<file path="src/rtl/gpio_controller_irq.sv">
// GPIO controller with Avalon-MM CSRs, input synchroniser,
// edge-detect status (W1C) and a registered level interrupt.
//
// Ports:
//   clk_i, rst_n_i          clock, async active-low reset
//   amm_address_i[2:0]      CSR word address
//   amm_write_i/_writedata  CSR write strobe and data
//   amm_read_i              CSR read strobe
//   amm_readdata_o          read data, valid 1 cycle after read
//   amm_readdatavalid_o     read data qualifier
//   amm_waitrequest_o       always 0
//   gpio_buf_i              asynchronous pad inputs
//   gpio_buf_oe_o           per-pin output enable
//   gpio_buf_data_o         per-pin output data
//   irq_o                   |(IRQ_STATUS & IRQ_MASK), registered
//
// Optional feature macro: GPIO_DEBOUNCE_EN adds a per-pin
// stability filter between the synchroniser and DATA_IN.

module gpio_controller_irq #(
    parameter int AMM_WIDTH       = 32,
    parameter int GPIO_WIDTH      = 16,
    parameter int SYNC_STAGES     = 2,
    parameter int DEBOUNCE_CYCLES = 1000
) (
    input  logic                  clk_i,
    input  logic                  rst_n_i,
    input  logic [2:0]            amm_address_i,
    input  logic                  amm_write_i,
    input  logic [AMM_WIDTH-1:0]  amm_writedata_i,
    input  logic                  amm_read_i,
    output logic [AMM_WIDTH-1:0]  amm_readdata_o,
    output logic                  amm_readdatavalid_o,
    output logic                  amm_waitrequest_o,
    input  logic [GPIO_WIDTH-1:0] gpio_buf_i,
    output logic [GPIO_WIDTH-1:0] gpio_buf_oe_o,
    output logic [GPIO_WIDTH-1:0] gpio_buf_data_o,
    output logic                  irq_o
);

    localparam int GW = GPIO_WIDTH;

    logic [GW-1:0] data_out_q;
    logic [GW-1:0] oe_q;
    logic [GW-1:0] rise_en_q;
    logic [GW-1:0] fall_en_q;
    logic [GW-1:0] mask_q;
    logic [GW-1:0] status_q;
    logic [GW-1:0] in_q;
    logic [GW-1:0] in_prev_q;
    logic [SYNC_STAGES-1:0][GW-1:0] sync_q;
    logic [GW-1:0] synced;
    logic [GW-1:0] wdata;
    logic [GW-1:0] clr;
    logic [GW-1:0] events;
    logic [GW-1:0] rd_mux;
    logic [AMM_WIDTH-1:0] rd_q;
    logic          rdv_q;
    logic          irq_q;

    // Upper write-data bits have no backing storage.
    logic unused_wd;
    assign unused_wd = ^amm_writedata_i;

    assign wdata  = amm_writedata_i[GW-1:0];
    assign synced = sync_q[SYNC_STAGES-1];

    always_ff @(posedge clk_i or negedge rst_n_i) begin
        if (!rst_n_i) begin
            sync_q <= '0;
        end else begin
            sync_q[0] <= gpio_buf_i;
            for (int i = 1; i < SYNC_STAGES; i++)
                sync_q[i] <= sync_q[i-1];
        end
    end

`ifdef GPIO_DEBOUNCE_EN
    localparam int CW = $clog2(DEBOUNCE_CYCLES + 1);
    localparam logic [CW-1:0] CNT_MAX = CW'(DEBOUNCE_CYCLES);

    logic [GW-1:0][CW-1:0] cnt_q;

    // A pin must disagree with in_q for DEBOUNCE_CYCLES
    // consecutive cycles before in_q follows it.
    always_ff @(posedge clk_i or negedge rst_n_i) begin
        if (!rst_n_i) begin
            cnt_q <= '0;
            in_q  <= '0;
        end else begin
            for (int i = 0; i < GW; i++) begin
                if (synced[i] == in_q[i]) begin
                    cnt_q[i] <= '0;
                end else if (cnt_q[i] == CNT_MAX) begin
                    in_q[i]  <= synced[i];
                    cnt_q[i] <= '0;
                end else begin
                    cnt_q[i] <= cnt_q[i] + 1'b1;
                end
            end
        end
    end
`else
    localparam int UNUSED_DC = DEBOUNCE_CYCLES;

    always_ff @(posedge clk_i or negedge rst_n_i) begin
        if (!rst_n_i) in_q <= '0;
        else          in_q <= synced;
    end
`endif

    assign clr = (amm_write_i && amm_address_i == 3'd6)
               ? wdata : '0;

    assign events = (in_q & ~in_prev_q & rise_en_q)
                  | (~in_q & in_prev_q & fall_en_q);

    always_comb begin
        rd_mux = '0;
        unique case (amm_address_i)
            3'd0: rd_mux = data_out_q;
            3'd1: rd_mux = oe_q;
            3'd2: rd_mux = in_q;
            3'd3: rd_mux = rise_en_q;
            3'd4: rd_mux = fall_en_q;
            3'd5: rd_mux = mask_q;
            3'd6: rd_mux = status_q;
            3'd7: rd_mux = '0;
        endcase
    end

    always_ff @(posedge clk_i or negedge rst_n_i) begin
        if (!rst_n_i) begin
            data_out_q <= '0;
            oe_q       <= '0;
            rise_en_q  <= '0;
            fall_en_q  <= '0;
            mask_q     <= '0;
            status_q   <= '0;
            in_prev_q  <= '0;
            rd_q       <= '0;
            rdv_q      <= 1'b0;
            irq_q      <= 1'b0;
        end else begin
            in_prev_q <= in_q;
            // Set beats clear so an event is never lost.
            status_q  <= (status_q & ~clr) | events;
            irq_q     <= |(status_q & mask_q);
            rdv_q     <= amm_read_i;
            if (amm_read_i)
                rd_q <= AMM_WIDTH'(rd_mux);
            if (amm_write_i) begin
                case (amm_address_i)
                    3'd0: data_out_q <= wdata;
                    3'd1: oe_q       <= wdata;
                    3'd3: rise_en_q  <= wdata;
                    3'd4: fall_en_q  <= wdata;
                    3'd5: mask_q     <= wdata;
                    3'd7: data_out_q <= data_out_q ^ wdata;
                    default: ;
                endcase
            end
        end
    end

    assign amm_readdata_o      = rd_q;
    assign amm_readdatavalid_o = rdv_q;
    assign amm_waitrequest_o   = 1'b0;
    assign gpio_buf_oe_o       = oe_q;
    assign gpio_buf_data_o     = data_out_q;
    assign irq_o               = irq_q;

endmodule

</file>
<file path="config.mk">
export PLATFORM = ihp-sg13g2
export DESIGN_NAME = gpio_controller_irq
export DESIGN_NICKNAME = d
export VERILOG_FILES = /design/src/rtl/gpio_controller_irq.sv
export SDC_FILE = /design/constraint.sdc
export NUM_CORES = 1
export LEC_CHECK = 0
export ABC_CLOCK_PERIOD_IN_PS = 2250
export BUFFER_PORTS_ARGS = -buffer_cell sg13g2_buf_2
export CELL_PAD_IN_SITES_DETAIL_PLACEMENT = 1
export CELL_PAD_IN_SITES_GLOBAL_PLACEMENT = 2
export CORE_ASPECT_RATIO = 1.2
export CORE_MARGIN = 20
export CORE_UTILIZATION = 45
export CTS_BUF_LIST = sg13g2_buf_2
export DETAILED_ROUTE_END_ITERATION = 7
export PLACE_DENSITY_LB_ADDON = 0.05
export SLEW_MARGIN = 10
export SYNTH_ARGS = -nofsm -noshare
export SYNTH_HDL_FRONTEND = slang
export SYNTH_SLANG_ARGS = --single-unit
</file>
<file path="constraint.sdc">
create_clock -name clk_i -period 2.25 [get_ports clk_i]
set_input_delay 0.3375 -clock clk_i [delete_from_list [all_inputs] [get_ports clk_i]]
set_output_delay 0.3375 -clock clk_i [all_outputs]
set_load 0.005 [all_outputs]
</file>
# --- Word level (Yosys, flattened, before mapping) ---
# Index checks and enable logic that the tools add are counted.
totals:
  inputBits: 55
  register_bits: 178
  wordCells: 44
  mem_bits_ro: 0
  n_memories: 0
  mem_bits_rw: 0
  latchBits: 0
  out_inout_bits: 67
op_classes:
  div_mod_pow: 0
  n_mul: 0
  n_eq_ne: 7
  n_shift: 0
  mux: 3
  reduce_logical: 9
  n_bitwise: 12
  order_cmp: 0
  add_sub_neg: 0
ops:
  columns: ["cell", "n"]
  rows:
  - ["$pmux W16 S8", 1]
  - ["$and A16 B16 Y16", 6]
  - ["$not A16 Y16", 3]
  - ["$or A16 B16 Y16", 2]
  - ["$pmux W16 S2", 1]
  - ["$mux W16", 1]
  - ["$reduce_or A16 Y1", 1]
  - ["$xor A16 B16 Y16", 1]
  - ["$eq A3 B3 Y1 const B", 4]
  - ["$reduce_and A2 Y1", 5]
  - ["$eq A3 B2 Y1 const B", 2]
  - ["$eq A3 B1 Y1 const B", 1]
  - ["$logic_not A3 Y1", 1]
  - ["$reduce_bool A2 Y1", 1]
  - ["$logic_and A1 B1 Y1", 1]

# --- Longest topological paths before layout ---
# Gate-level depths: netlist of the first run.
depth:
  depth_word: 6
  depth_mapped: 8
  ltp_nobuf: 4

# --- Least setup slack after synthesis of the first run ---
# No wires, ideal clock.
synth_timing:
  kind: "input-to-reg"
  start: "input amm_address_i[1]"
  end: "register rise_en_q[10]"
  path_buffers: 4
  required_time_ns: 2.128
  path_slack_ns: 1.130
  setup_ns: 0.122
  arrival_ns: 0.998
  cell_stages: 7
  cell_sequence: "buf_8 and2_1 buf_8 nor2b_2 buf_8 buf_8 mux2_1"
synth_via:
  elab_chain_cells: 2
synth_rtl:
  columns: ["element", "line", "rtl"]
  rows:
  - ["start, declared", "28", "input logic [2:0] amm_address_i,"]
  - ["$eq A3 B2 Y1", "153", "case (amm_address_i)"]
  - ["$reduce_and A2 Y1 (no line)", null, null]
  - ["end signal, assigned", "156", "3'd3: rise_en_q <= wdata;"]
  - ["end, declared", "45", "logic [GW-1:0] rise_en_q;"]
# No other way between the ends.
# A chain may end at the register's enable or synchronous reset.

# --- Final worst setup path of the first run ---
layout_timing:
  start: "input amm_address_i[0]"
  end: "register oe_q[6] (netlist: gpio_buf_oe_o[6])"
layout_via:
  elab_chain_cells: 2
layout_rtl:
  columns: ["element", "line", "rtl"]
  rows:
  - ["$eq A3 B1 Y1", "153", null]
  - ["$reduce_and A2 Y1 (no line)", null, null]
  - ["end signal, assigned", "155", "3'd1: oe_q <= wdata;"]
  - ["end, declared", "44", "logic [GW-1:0] oe_q;"]
# No other way between the ends.

==> metrics.cfg, run 1 <==
[global_routing]
grt_use_metal4 = 0
grtUsageTotal = 0.08404
metal2_usage = 0.2089
grt_max_degree = 17
grt_pass1_wl_um = 44010
grt-ovfl-total = 0
grt_pass1_vias = 5597
grtUsagemetal3 = 0.1341
top_usage_layer = Metal2
antenna_found_initial = 0

[route]
avgRoutedWirePerCell_um = 36.84
antenna_left = 0
vias = 4969
drt_first_pass_iters = 4
drt-initial-drc-count = 185
viasPerCell = 6.282
drc = 0
drt-total-wl_um = 29140

[critical_path]
crit-reg2reg-launch = in_q[14]$_DFF_PN0_
cp.arrival_ns = 1.61
path_class = input port to flip-flop
reg2reg_depth = 4
crit_fanout = 8
critPathCaptureType = flip-flop
cp.required_ns = 2.58
start_kind = input port
r2r-end = amm_readdata_o[14]$_DFFE_PN0P_
reg2reg_slack_ns = 1.45

[finish]
n_antenna_cell = 0
final_common_cell = dfrbpq_1
areaGrowthSynthToFinish_pct = 10.40
final_cell_mix = dfrbpq_1 (178), buf_2 (142), mux2_1 (103)
drive_gt1_frac = 0.2124
multiInputGateArea_um2 = 4384
fill_cells = 1855
seq_area_um2 = 8720
final_nets = 834

[timing]
setup_tns_ns = 0
finClkSkew_ns = 0.01624
drv_fanout = 1
rsz0062_at_grt = false
slew-limit-headroom = 0.8214
fmax_mhz = 782.5
fin_crit_sh = 0.5680
setup_viol = 0
worstMarginPinSlew_ns = 0.4479
slew_viol_final = 0
hold_violations = 0
finalCriticalPeriod_ns = 1.278

[cts]
clockBufferDepth = 3
clk_pin_slew_ns = 0.06
cts_setup_buffers = 0
cts-htree-levels = 5
clock_latency_ns = 0.44
cts.sinks = 178
cts-resized-gates = 0
clock-root-buffer = buf_2
numCtsBuffers = 49
cts_tree = done

[logic_synthesis]
syn_area_um2 = 14010
synthTopCellsByArea = dfrbpq_1 (62%), mux2_1 (13%), nand3b_1 (3.1%)
avgSynthCellArea_um2 = 23.66
yosysWarnings = 1
ys_seq_elements = 178
yosys.area.top_type_share = 0.6227
synth_cells = 592
seq_area_frac_synth = 0.6227
yosys.cell_types.count = 31
synth_area_leader_cell = dfrbpq_1

[die]
die_x_um = 201.0
start_util = 0.4608
fp.dieH_um = 233.3
die_area_um2 = 46890
ios = 122
rows = 50
design.core.area_um2 = 30390
nWellTaps = 0

[pwr]
power.static_leakage_nw = 966.1
internal-power_mw = 5.834
pwr-share-seq = 0.707
clkPwrFrac = 0.163
power_switching_mw = 1.413
power_frac_comb = 0.130
totalPowerFinal_mw = 7.248
powerDensity_nw_per_um2 = 468.7
switching_share = 0.1949
max-vdd-ir-drop_v = 0.004928

[placed_design]
place.gp.congestion = 0.5301
dp_hpwl_um = 21990
io_buffer_count = 88

[hold_path]
hold-path-endpoint = gpio_buf_data_o[14]$_DFFE_PN0P_
min_delay_path_depth = 3
holdCritStartpoint = amm_writedata_i[14]
hold_class = input port to flip-flop

[run_status]
violations = max-fanout violations
status = finished with violations

[job]
cap_violations = 0

cell type report:
cell class / count / share of cell area
sequential: 178 / 0.5640
multi-input combinational: 332 / 0.2835
timing repair buffer: 169 / 0.09962
clock buffer: 49 / 0.02875
inverter: 32 / 0.01126
tie: 17 / 0.007979
clock inverter: 14 / 0.004928
critical path, cell delays in order:
cell and delay [ns]:
buf_2 0.11, buf_2 0.14, nor2b_2 0.21, nor2b_1 0.23, buf_1 0.34, mux2_1 0.23
through the flow:
step                cells  hold slack [ns]  worst slack [ns]  utilization  area, um^2
finish                791           0.1061            0.9721       0.5088       15460
global route          791          0.04332            0.9761       0.5088       15460
CTS                   791          0.09290             1.004       0.5088       15460
detailed placement    712           0.1848            0.5271       0.4830       14680
global placement      712           0.1841            0.5195       0.4830       14680
floorplan             608           0.1836             1.130            -       14120
how the worst max path moves through the flow:
stage,startpoint,slack (ns),cells after the start,endpoint
after global placement,amm_address_i[0],0.52,6,gpio_buf_oe_o[6]$_DFFE_PN0P_
after detailed placement,amm_address_i[0],0.53,6,rise_en_q[5]$_DFFE_PN0P_
final,amm_address_i[0],0.97,6,gpio_buf_oe_o[6]$_DFFE_PN0P_
after global routing,amm_address_i[0],0.98,7,gpio_buf_data_o[10]$_DFFE_PN0P_
after CTS,amm_address_i[0],1.00,6,rise_en_q[5]$_DFFE_PN0P_
after floorplan,amm_address_i[1],1.13,7,rise_en_q[10]$_DFFE_PN0P_
power groups by stage:
| stage | logic (mW) | clock network (mW) | registers (mW) |
|---|---|---|---|
| 2_1_floorplan | 0.551 | 0 | 5.11 |
| 3_3_place_gp | 0.910 | 0 | 5.19 |
| 3_5_place_dp | 0.935 | 0 | 5.21 |
| 4_1_cts | 0.958 | 1.20 | 5.13 |
| 5_1_grt | 1.05 | 1.34 | 5.17 |
| 6_report | 0.939 | 1.18 | 5.13 |
sequential cells by signal, indices dropped and copies added (netlist names):
register             flops
sync_q                  16
rise_en_q               16
gpio_buf_oe_o           16
in_prev_q               16
fall_en_q               16
amm_readdata_o          16
in_q                    16
mask_q                  16
status_q                16
synced                  16
gpio_buf_data_o         16
irq_o                    1
amm_readdatavalid_o      1
layer usage:
layer	wire, um	vias up
Metal1	-	2570
Metal2	16230	2357
Metal3	12650	42
Metal4	260	0
Metal5	0	-
cell families (layout without fill, tap and decap cells):
group,count (synthesis),in the layout,synth area share
buffers and inverters,81,264,0.06387
AND/OR/NAND/NOR,130,130,0.09419
flip-flops,178,178,0.6227
XOR/XNOR,16,16,0.01658
other,1,17,0.0005183
AO/OA/AOI/OAI,80,80,0.06054
multiplexers,106,106,0.1416
repair_timing:
| action | CTS | global route |
|---|---|---|
| setup endpoints to repair | 0 | 0 |
| hold buffers | 16 | 0 |
| endpoints found under the hold margin | 16 | 0 |
synth_stat cells, drive strengths merged:
master	n
a21o	3
a21oi	7
a221oi	8
a22oi	35
and2	1
buf	49
dfrbpq	178
inv	32
mux2	103
mux4	3
nand2	41
nand2b	5
nand3	24
nand3b	34
nand4	2
nor2	5
nor2b	9
o21ai	27
or2	8
or3	1
tielo	1
xor2	16
Power figures use the tool's default switching activity.
==> inputs of run 2 (changes only) <==
--- a/config.mk
+++ b/config.mk
@@ -5,13 +5,13 @@
 export SDC_FILE = /design/constraint.sdc
 export NUM_CORES = 1
 export LEC_CHECK = 0
-export ABC_CLOCK_PERIOD_IN_PS = 2250
+export ABC_CLOCK_PERIOD_IN_PS = 1200
 export BUFFER_PORTS_ARGS = -buffer_cell sg13g2_buf_2
 export CELL_PAD_IN_SITES_DETAIL_PLACEMENT = 1
 export CELL_PAD_IN_SITES_GLOBAL_PLACEMENT = 2
 export CORE_ASPECT_RATIO = 1.2
 export CORE_MARGIN = 20
-export CORE_UTILIZATION = 45
+export CORE_UTILIZATION = 42
 export CTS_BUF_LIST = sg13g2_buf_2
 export DETAILED_ROUTE_END_ITERATION = 7
 export PLACE_DENSITY_LB_ADDON = 0.05
==> constraint.sdc (replaced) <==
create_clock -name clk_i -period 1.2 [get_ports clk_i]
set_input_delay 0.18 -clock clk_i [delete_from_list [all_inputs] [get_ports clk_i]]
set_output_delay 0.18 -clock clk_i [all_outputs]
set_load 0.005 [all_outputs]
==> run 2 against run 1 <==
The run still ends with max-fanout violations unresolved. Largest power group unchanged. Power increased by 89%. Sequential share of layout area decreased by 2.8 points. Critical endpoint is now gpio_buf_oe_o[9]. Clock skew increased by 0.0072 ns. Critical path type is now flip-flop to output pin. Register-to-register slack got worse by 1.1 ns. Sequential power increased by 87%.
==> metrics.cfg, run 2 (synthesized netlist as in run 1, its figures left out) <==
[placed_design]
place.gp.congestion = 0.5283  ; was 0.5301
dp_hpwl_um = 23090  ; was 21990 um
io_buffer_count = 88  ; unchanged

[critical_path]
crit-reg2reg-launch = in_q[2]$_DFF_PN0_  ; was in_q[14]$_DFF_PN0_
cp_cell_sequence = buf_2  ; was buf_2 -> buf_2 -> nor2b_2 -> nor2b_1 -> buf_1 -> mux2_1
reg2reg_depth = 4  ; unchanged
cp.arrival_ns = 0.79  ; was 1.61 ns
cp_top_family = flip-flops  ; was buffers and inverters
crit_fanout = 3  ; was 8
critPathCaptureType = output pin  ; was flip-flop
path_class = flip-flop to output pin  ; was input port to flip-flop
slowest_delay_ns = 0.24  ; was 0.34 ns
crit_path_start = gpio_buf_oe_o[9]$_DFFE_PN0P_  ; was amm_address_i[0]
critPathCapture = gpio_buf_oe_o[9]  ; was gpio_buf_oe_o[6]$_DFFE_PN0P_
r2r-end = amm_readdata_o[2]$_DFFE_PN0P_  ; was amm_readdata_o[14]$_DFFE_PN0P_
cp.required_ns = 1.02  ; was 2.58 ns
start_kind = flip-flop  ; was input port
slowest_stage = dfrbpq_1  ; was buf_1
critPathBufInv = 1  ; was 3
crit_cells = 1  ; was 6
reg2reg_slack_ns = 0.38  ; was 1.45 ns

[route]
metal3_wirelength_um = 13200  ; was 12650 um
vias = 5210  ; was 4969
drt_first_pass_iters = 4  ; unchanged
avgRoutedWirePerCell_um = 35.65  ; was 36.84 um
viasPerCell = 6.158  ; was 6.282
wl_metal2_um = 16240  ; was 16230 um
antenna_left = 0  ; unchanged
drt-total-wl_um = 30160  ; was 29140 um
wl_metal4_um = 715  ; was 260 um
drc = 0  ; unchanged
drt-initial-drc-count = 231  ; was 185

[die]
fp.dieH_um = 240.0  ; was 233.3 um
nWellTaps = 0  ; unchanged
start_util = 0.4290  ; was 0.4608
design.core.area_um2 = 32640  ; was 30390 um^2
rows = 52  ; was 50
ios = 122  ; unchanged
die_area_um2 = 49620  ; was 46890 um^2
die_x_um = 206.7  ; was 201.0 um

[finish]
fill_cells = 2034  ; was 1855
final_cell_mix = dfrbpq_1 (178), buf_2 (166), mux2_1 (103)  ; was dfrbpq_1 (178), buf_2 (142), mux2_1 (103)
drive_gt1_frac = 0.2470  ; was 0.2124
finish.utilization = 0.4988  ; was 0.5088
areaGrowthSynthToFinish_pct = 16.26  ; was 10.40%
multiInputGateArea_um2 = 4384  ; unchanged
n_antenna_cell = 0  ; unchanged
final_nets = 889  ; was 834
seq_area_um2 = 8720  ; unchanged
final_common_cell = dfrbpq_1  ; unchanged

[timing]
hold_violations = 0  ; unchanged
worstMarginPinSlew_ns = 0.2355  ; was 0.4479 ns
slew_viol_final = 0  ; unchanged
setup_viol = 0  ; unchanged
finClkSkew_ns = 0.02344  ; was 0.01624 ns
rsz0062_at_grt = false  ; unchanged
drv_fanout = 1  ; unchanged
fin_crit_sh = 0.8083
slew-limit-headroom = 0.9061  ; was 0.8214
finalCriticalPeriod_ns = 0.9700
fmax_mhz = 1031

[cts]
cts.sinks = 178  ; unchanged
clock-root-buffer = buf_2  ; unchanged
cts_setup_buffers = 0  ; unchanged
cts_tree = done  ; unchanged
cts-htree-levels = 5  ; unchanged
clockBufferDepth = 3  ; unchanged
clock_latency_ns = 0.46  ; was 0.44 ns
numCtsBuffers = 49  ; unchanged
clk_pin_slew_ns = 0.07  ; was 0.06 ns

[global_routing]
antenna_found_initial = 0  ; unchanged
grt_pass1_wl_um = 45530  ; was 44010 um
grt-ovfl-total = 0  ; unchanged
grtUsageTotal = 0.08314  ; was 0.08404
grt_pass1_vias = 5940  ; was 5597
grt_max_degree = 17  ; unchanged

[pwr]
totalPowerFinal_mw = 13.71  ; was 7.248 mW
power.static_leakage_nw = 1063  ; was 966.1 nW
max-vdd-ir-drop_v = 0.005709  ; was 0.004928 V
powerDensity_nw_per_um2 = 842.0  ; was 468.7 nW/um^2

[job]
cap_violations = 0  ; unchanged

[hold_path]
hold_class = input port to asynchronous set/reset pin  ; was input port to flip-flop

[run_status]
violations = max-fanout violations  ; unchanged
status = finished with violations  ; unchanged

## run 2: worst min path at each step
stage                                  to  slack (ns)  cells after the start
CTS                 status_q[1]$_DFF_PN0_         0.1                      2
finish              status_q[4]$_DFF_PN0_         0.1                      2
floorplan               in_q[0]$_DFF_PN0_        0.18                      0
global route        status_q[4]$_DFF_PN0_        0.04                      2
detailed placement     in_q[10]$_DFF_PN0_        0.18                      0
global placement       in_q[14]$_DFF_PN0_        0.18                      0
## run 2: per-stage QoR
stage,hold slack (ns),instance area [um^2],setup WS [ns],setup TNS [ns],std cells
floorplan,0.1836,14120,0.2375,0,608
global placement,0.1845,15220,-0.02356,-0.2523,750
detailed placement,0.1848,15220,-0.02090,-0.1646,750
CTS,0.09879,16280,0.1886,0,846
global route,0.04494,16280,0.09957,0,846
finish,0.09911,16280,0.2300,0,846
## run 2: cell type report
type | count | area share
sequential | 178 | 0.5355
timing repair buffer | 224 | 0.1450
inverter | 32 | 0.01070
multi-input combinational | 332 | 0.2692
clock buffer | 49 | 0.02730
tie | 17 | 0.007577
clock inverter | 14 | 0.004680
## run 2: worst register-to-register path: stages (launching register included)
cell and delay [ns]:
dfrbpq_1 0.22, mux2_1 0.13, a22oi_1 0.10, nand3_1 0.11, mux2_1 0.13
## run 2: report_power, final
| group | total (mW) | internal (mW) | switching (mW) |
|---|---|---|---|
| combinational | 1.86 | 1.09 | 0.771 |
| sequential | 9.61 | 9.10 | 0.518 |
| clock | 2.24 | 0.844 | 1.39 |
| total | 13.7 | 11.0 | 2.68 |
## run 2: per-layer routing
| metal | global-route usage | part of all wire |
|---|---|---|
| Metal2 | 0.2107 | 0.54 |
| Metal3 | 0.1298 | 0.44 |
| Metal4 | 0.0004449 | 0.024 |
| Metal5 | 0 | 0 |
## run 2: timing repair
action | in CTS | in global routing
endpoints found under the hold margin | 98 | 0
gates resized for setup | 0 | 0
hold buffers | 33 | 0
==> inputs of run 3 (changes only) <==
--- a/config.mk
+++ b/config.mk
@@ -5,7 +5,7 @@
 export SDC_FILE = /design/constraint.sdc
 export NUM_CORES = 1
 export LEC_CHECK = 0
-export ABC_CLOCK_PERIOD_IN_PS = 1200
+export ABC_CLOCK_PERIOD_IN_PS = 900
 export BUFFER_PORTS_ARGS = -buffer_cell sg13g2_buf_2
 export CELL_PAD_IN_SITES_DETAIL_PLACEMENT = 1
 export CELL_PAD_IN_SITES_GLOBAL_PLACEMENT = 2
==> constraint.sdc (replaced) <==
create_clock -name clk_i -period 0.9 [get_ports clk_i]
set_input_delay 0.135 -clock clk_i [delete_from_list [all_inputs] [get_ports clk_i]]
set_output_delay 0.135 -clock clk_i [all_outputs]
set_load 0.005 [all_outputs]
==> run 3 against run 2 <==
The run still ends with max-fanout violations unresolved. Utilization up 2.6 points. First-iteration DRC count unchanged. Count of clock-buffer cells in the layout unchanged. Sequential power up 33%. Global-route usage is 0.057 points higher. Combinational power is 65% higher. Hold slack lost 0.054 ns. Power up 38%. Sequential cell count did not move. Sequential share of layout area decreased by 2.2 points. Register-to-register slack got worse by 0.34 ns. Die area stayed put. Critical path type unchanged. Largest cell class unchanged. Largest power group unchanged.
==> metrics.cfg, run 3 (synthesized netlist as in run 1, its figures left out) <==
[die]
nWellTaps = 0  ; unchanged
start_util = 0.4290  ; unchanged
fp.dieH_um = 240.0  ; unchanged
die_x_um = 206.7  ; unchanged
die_area_um2 = 49620  ; unchanged
design.core.area_um2 = 32640  ; unchanged
ios = 122  ; unchanged
rows = 52  ; unchanged

[cts]
cts-htree-levels = 5  ; unchanged
numCtsBuffers = 49  ; unchanged
clk_pin_slew_ns = 0.07  ; about the same
clockBufferDepth = 3  ; unchanged
clock_latency_ns = 0.47  ; was 0.46 ns
clock-root-buffer = buf_2  ; unchanged
cts.sinks = 178  ; unchanged
cts_tree = done  ; unchanged

[timing]
slew_viol_final = 0  ; unchanged
fmax_mhz = 1118
setup_viol = 0  ; unchanged
finClkSkew_ns = 0.02243  ; was 0.02344 ns
finalCriticalPeriod_ns = 0.8947
slew-limit-headroom = 0.9118  ; was 0.9061
worstMarginPinSlew_ns = 0.2211  ; was 0.2355 ns
drv_fanout = 1  ; unchanged
fin_crit_sh = 0.9942
fin_ws_ns = 0.005265  ; was 0.2300 ns
hold_violations = 0  ; unchanged
setup_tns_ns = 0  ; unchanged
rsz0062_at_grt = true  ; was false

[global_routing]
grt_pass1_vias = 6045  ; was 5940
grtUsageTotal = 0.08372  ; was 0.08314
grt_pass1_wl_um = 45960  ; was 45530 um
grt-ovfl-total = 0  ; unchanged
antenna_found_initial = 0  ; unchanged
grt_max_degree = 17  ; unchanged

[finish]
final_nets = 949  ; was 889
areaGrowthSynthToFinish_pct = 22.36  ; was 16.26%
n_antenna_cell = 0  ; unchanged
drive_gt1_frac = 0.3068  ; was 0.2470
layout.cells.non_filler = 906  ; was 846
final_cell_mix = buf_2 (166), dfrbpq_1 (133), mux2_1 (103)  ; was dfrbpq_1 (178), buf_2 (166), mux2_1 (103)
final_common_cell = buf_2  ; was dfrbpq_1
stdcell_area_um2 = 17140  ; was 16280 um^2

[pwr]
power.static_leakage_nw = 1019  ; was 1063 nW
powerDensity_nw_per_um2 = 1104  ; was 842.0 nW/um^2
max-vdd-ir-drop_v = 0.01141  ; was 0.005709 V
totalPowerFinal_mw = 18.92  ; was 13.71 mW

[critical_path]
critPathCaptureType = output pin  ; unchanged
start_kind = flip-flop  ; unchanged
crit_fanout = 2  ; was 3
cp_cell_sequence = buf_2  ; unchanged
crit-reg2reg-launch = gpio_buf_oe_o[2]$_DFFE_PN0P_  ; was in_q[2]$_DFF_PN0_
critPathBufInv = 1  ; unchanged
slowest_stage = dfrbpq_2  ; was dfrbpq_1
cp_top_family = flip-flops  ; unchanged
cp.arrival_ns = 0.76  ; was 0.79 ns
slowest_delay_ns = 0.21  ; was 0.24 ns
reg2reg_depth = 5  ; was 4
reg2reg_slack_ns = 0.04  ; was 0.38 ns
r2r-end = amm_readdata_o[2]$_DFFE_PN0P_  ; unchanged
path_class = flip-flop to output pin  ; unchanged
cp.required_ns = 0.76  ; was 1.02 ns

[run_status]
violations = max-fanout violations  ; unchanged
status = finished with violations  ; unchanged

[placed_design]
dp_hpwl_um = 22660  ; was 23090 um
dp_slack_ns = -0.1939  ; was -0.02090 ns
io_buffer_count = 88  ; unchanged
place.gp.congestion = 0.5281  ; was 0.5283
dp.cells = 758  ; was 750
dpl-instance-area_um2 = 15540  ; was 15220 um^2

[hold_path]
hold_class = input port to asynchronous set/reset pin  ; unchanged

[route]
drt_first_pass_iters = 4  ; unchanged
avgRoutedWirePerCell_um = 34.04  ; was 35.65 um
antenna_left = 0  ; unchanged
vias = 5364  ; was 5210
drt-initial-drc-count = 231  ; unchanged
drc = 0  ; unchanged
drt-total-wl_um = 30840  ; was 30160 um
viasPerCell = 5.921  ; was 6.158

[job]
cap_violations = 0  ; unchanged

[run 3: cell types whose count changed in the layout (fill, tap and decap cells not counted)]
cell and change:
dfrbpq_1 -45, buf_8 +18, buf_4 +6, dfrbpq_2 +45, buf_1 +36
[run 3: how the worst max path moves through the flow]
stage / from / end / slack, ns / cells past startpoint
after CTS: amm_readdata_o[7]$_DFFE_PN0P_ / amm_readdata_o[7] / -0.02 / 1
after floorplan: amm_address_i[0] / rise_en_q[10]$_DFFE_PN0P_ / 0.0006 / 7
after global routing: amm_readdata_o[10]$_DFFE_PN0P_ / amm_readdata_o[10] / -0.09 / 1
after detailed placement: amm_address_i[0] / gpio_buf_oe_o[11]$_DFFE_PN0P_ / -0.19 / 5
after global placement: amm_address_i[2] / amm_readdata_o[3]$_DFFE_PN0P_ / -0.19 / 8
final: amm_readdata_o[9]$_DFFE_PN0P_ / amm_readdata_o[9] / 0.005 / 1
[run 3: cell type report]
| class | instances | area [um^2] |
|---|---|---|
| clock inverters | 14 | 76.20 |
| flip-flops and latches | 178 | 8802 |
| tie cells | 17 | 123.4 |
| repair buffers | 284 | 3133 |
| clock buffers | 49 | 444.5 |
| multi-input cells | 332 | 4384 |
| inverters | 32 | 174.2 |
| fillers | 2025 | 15510 |
[run 3: routing by layer]
| layer | vias to the layer above | share of wire | GRT usage | wire length (um) |
|---|---|---|---|---|
| Metal4 | 0 | 0.020 | 0.001424 | 619 |
| Metal2 | 2514 | 0.55 | 0.2107 | 16840 |
| Metal1 | 2799 | - | - | - |
| Metal3 | 51 | 0.43 | 0.1310 | 13370 |
| Metal5 | - | 0 | 0 | 0 |
[run 3: repair_timing]
item                                    4_1_cts  5_1_grt
gates resized for setup                      38       13
endpoints found under the hold margin       115        0
setup buffers                                33       19
pin swaps                                     0        2
endpoints found under the setup margin       42       51
hold buffers                                 33        0
[run 3: through the flow]
stage          hold slack (ns)    util
2_1_floorplan           0.1672       -
3_3_place_gp            0.1838  0.4761
3_5_place_dp            0.1848  0.4761
4_1_cts                0.05864  0.5181
5_1_grt               0.003396  0.5250
6_report               0.04544  0.5250
[run 3: power breakdown]
group | internal [mW] | total (mW) | switching (mW)
combinational | 1.78 | 3.06 | 1.28
clock | 1.13 | 3.04 | 1.91
sequential | 12.2 | 12.8 | 0.573
total | 15.2 | 18.9 | 3.76
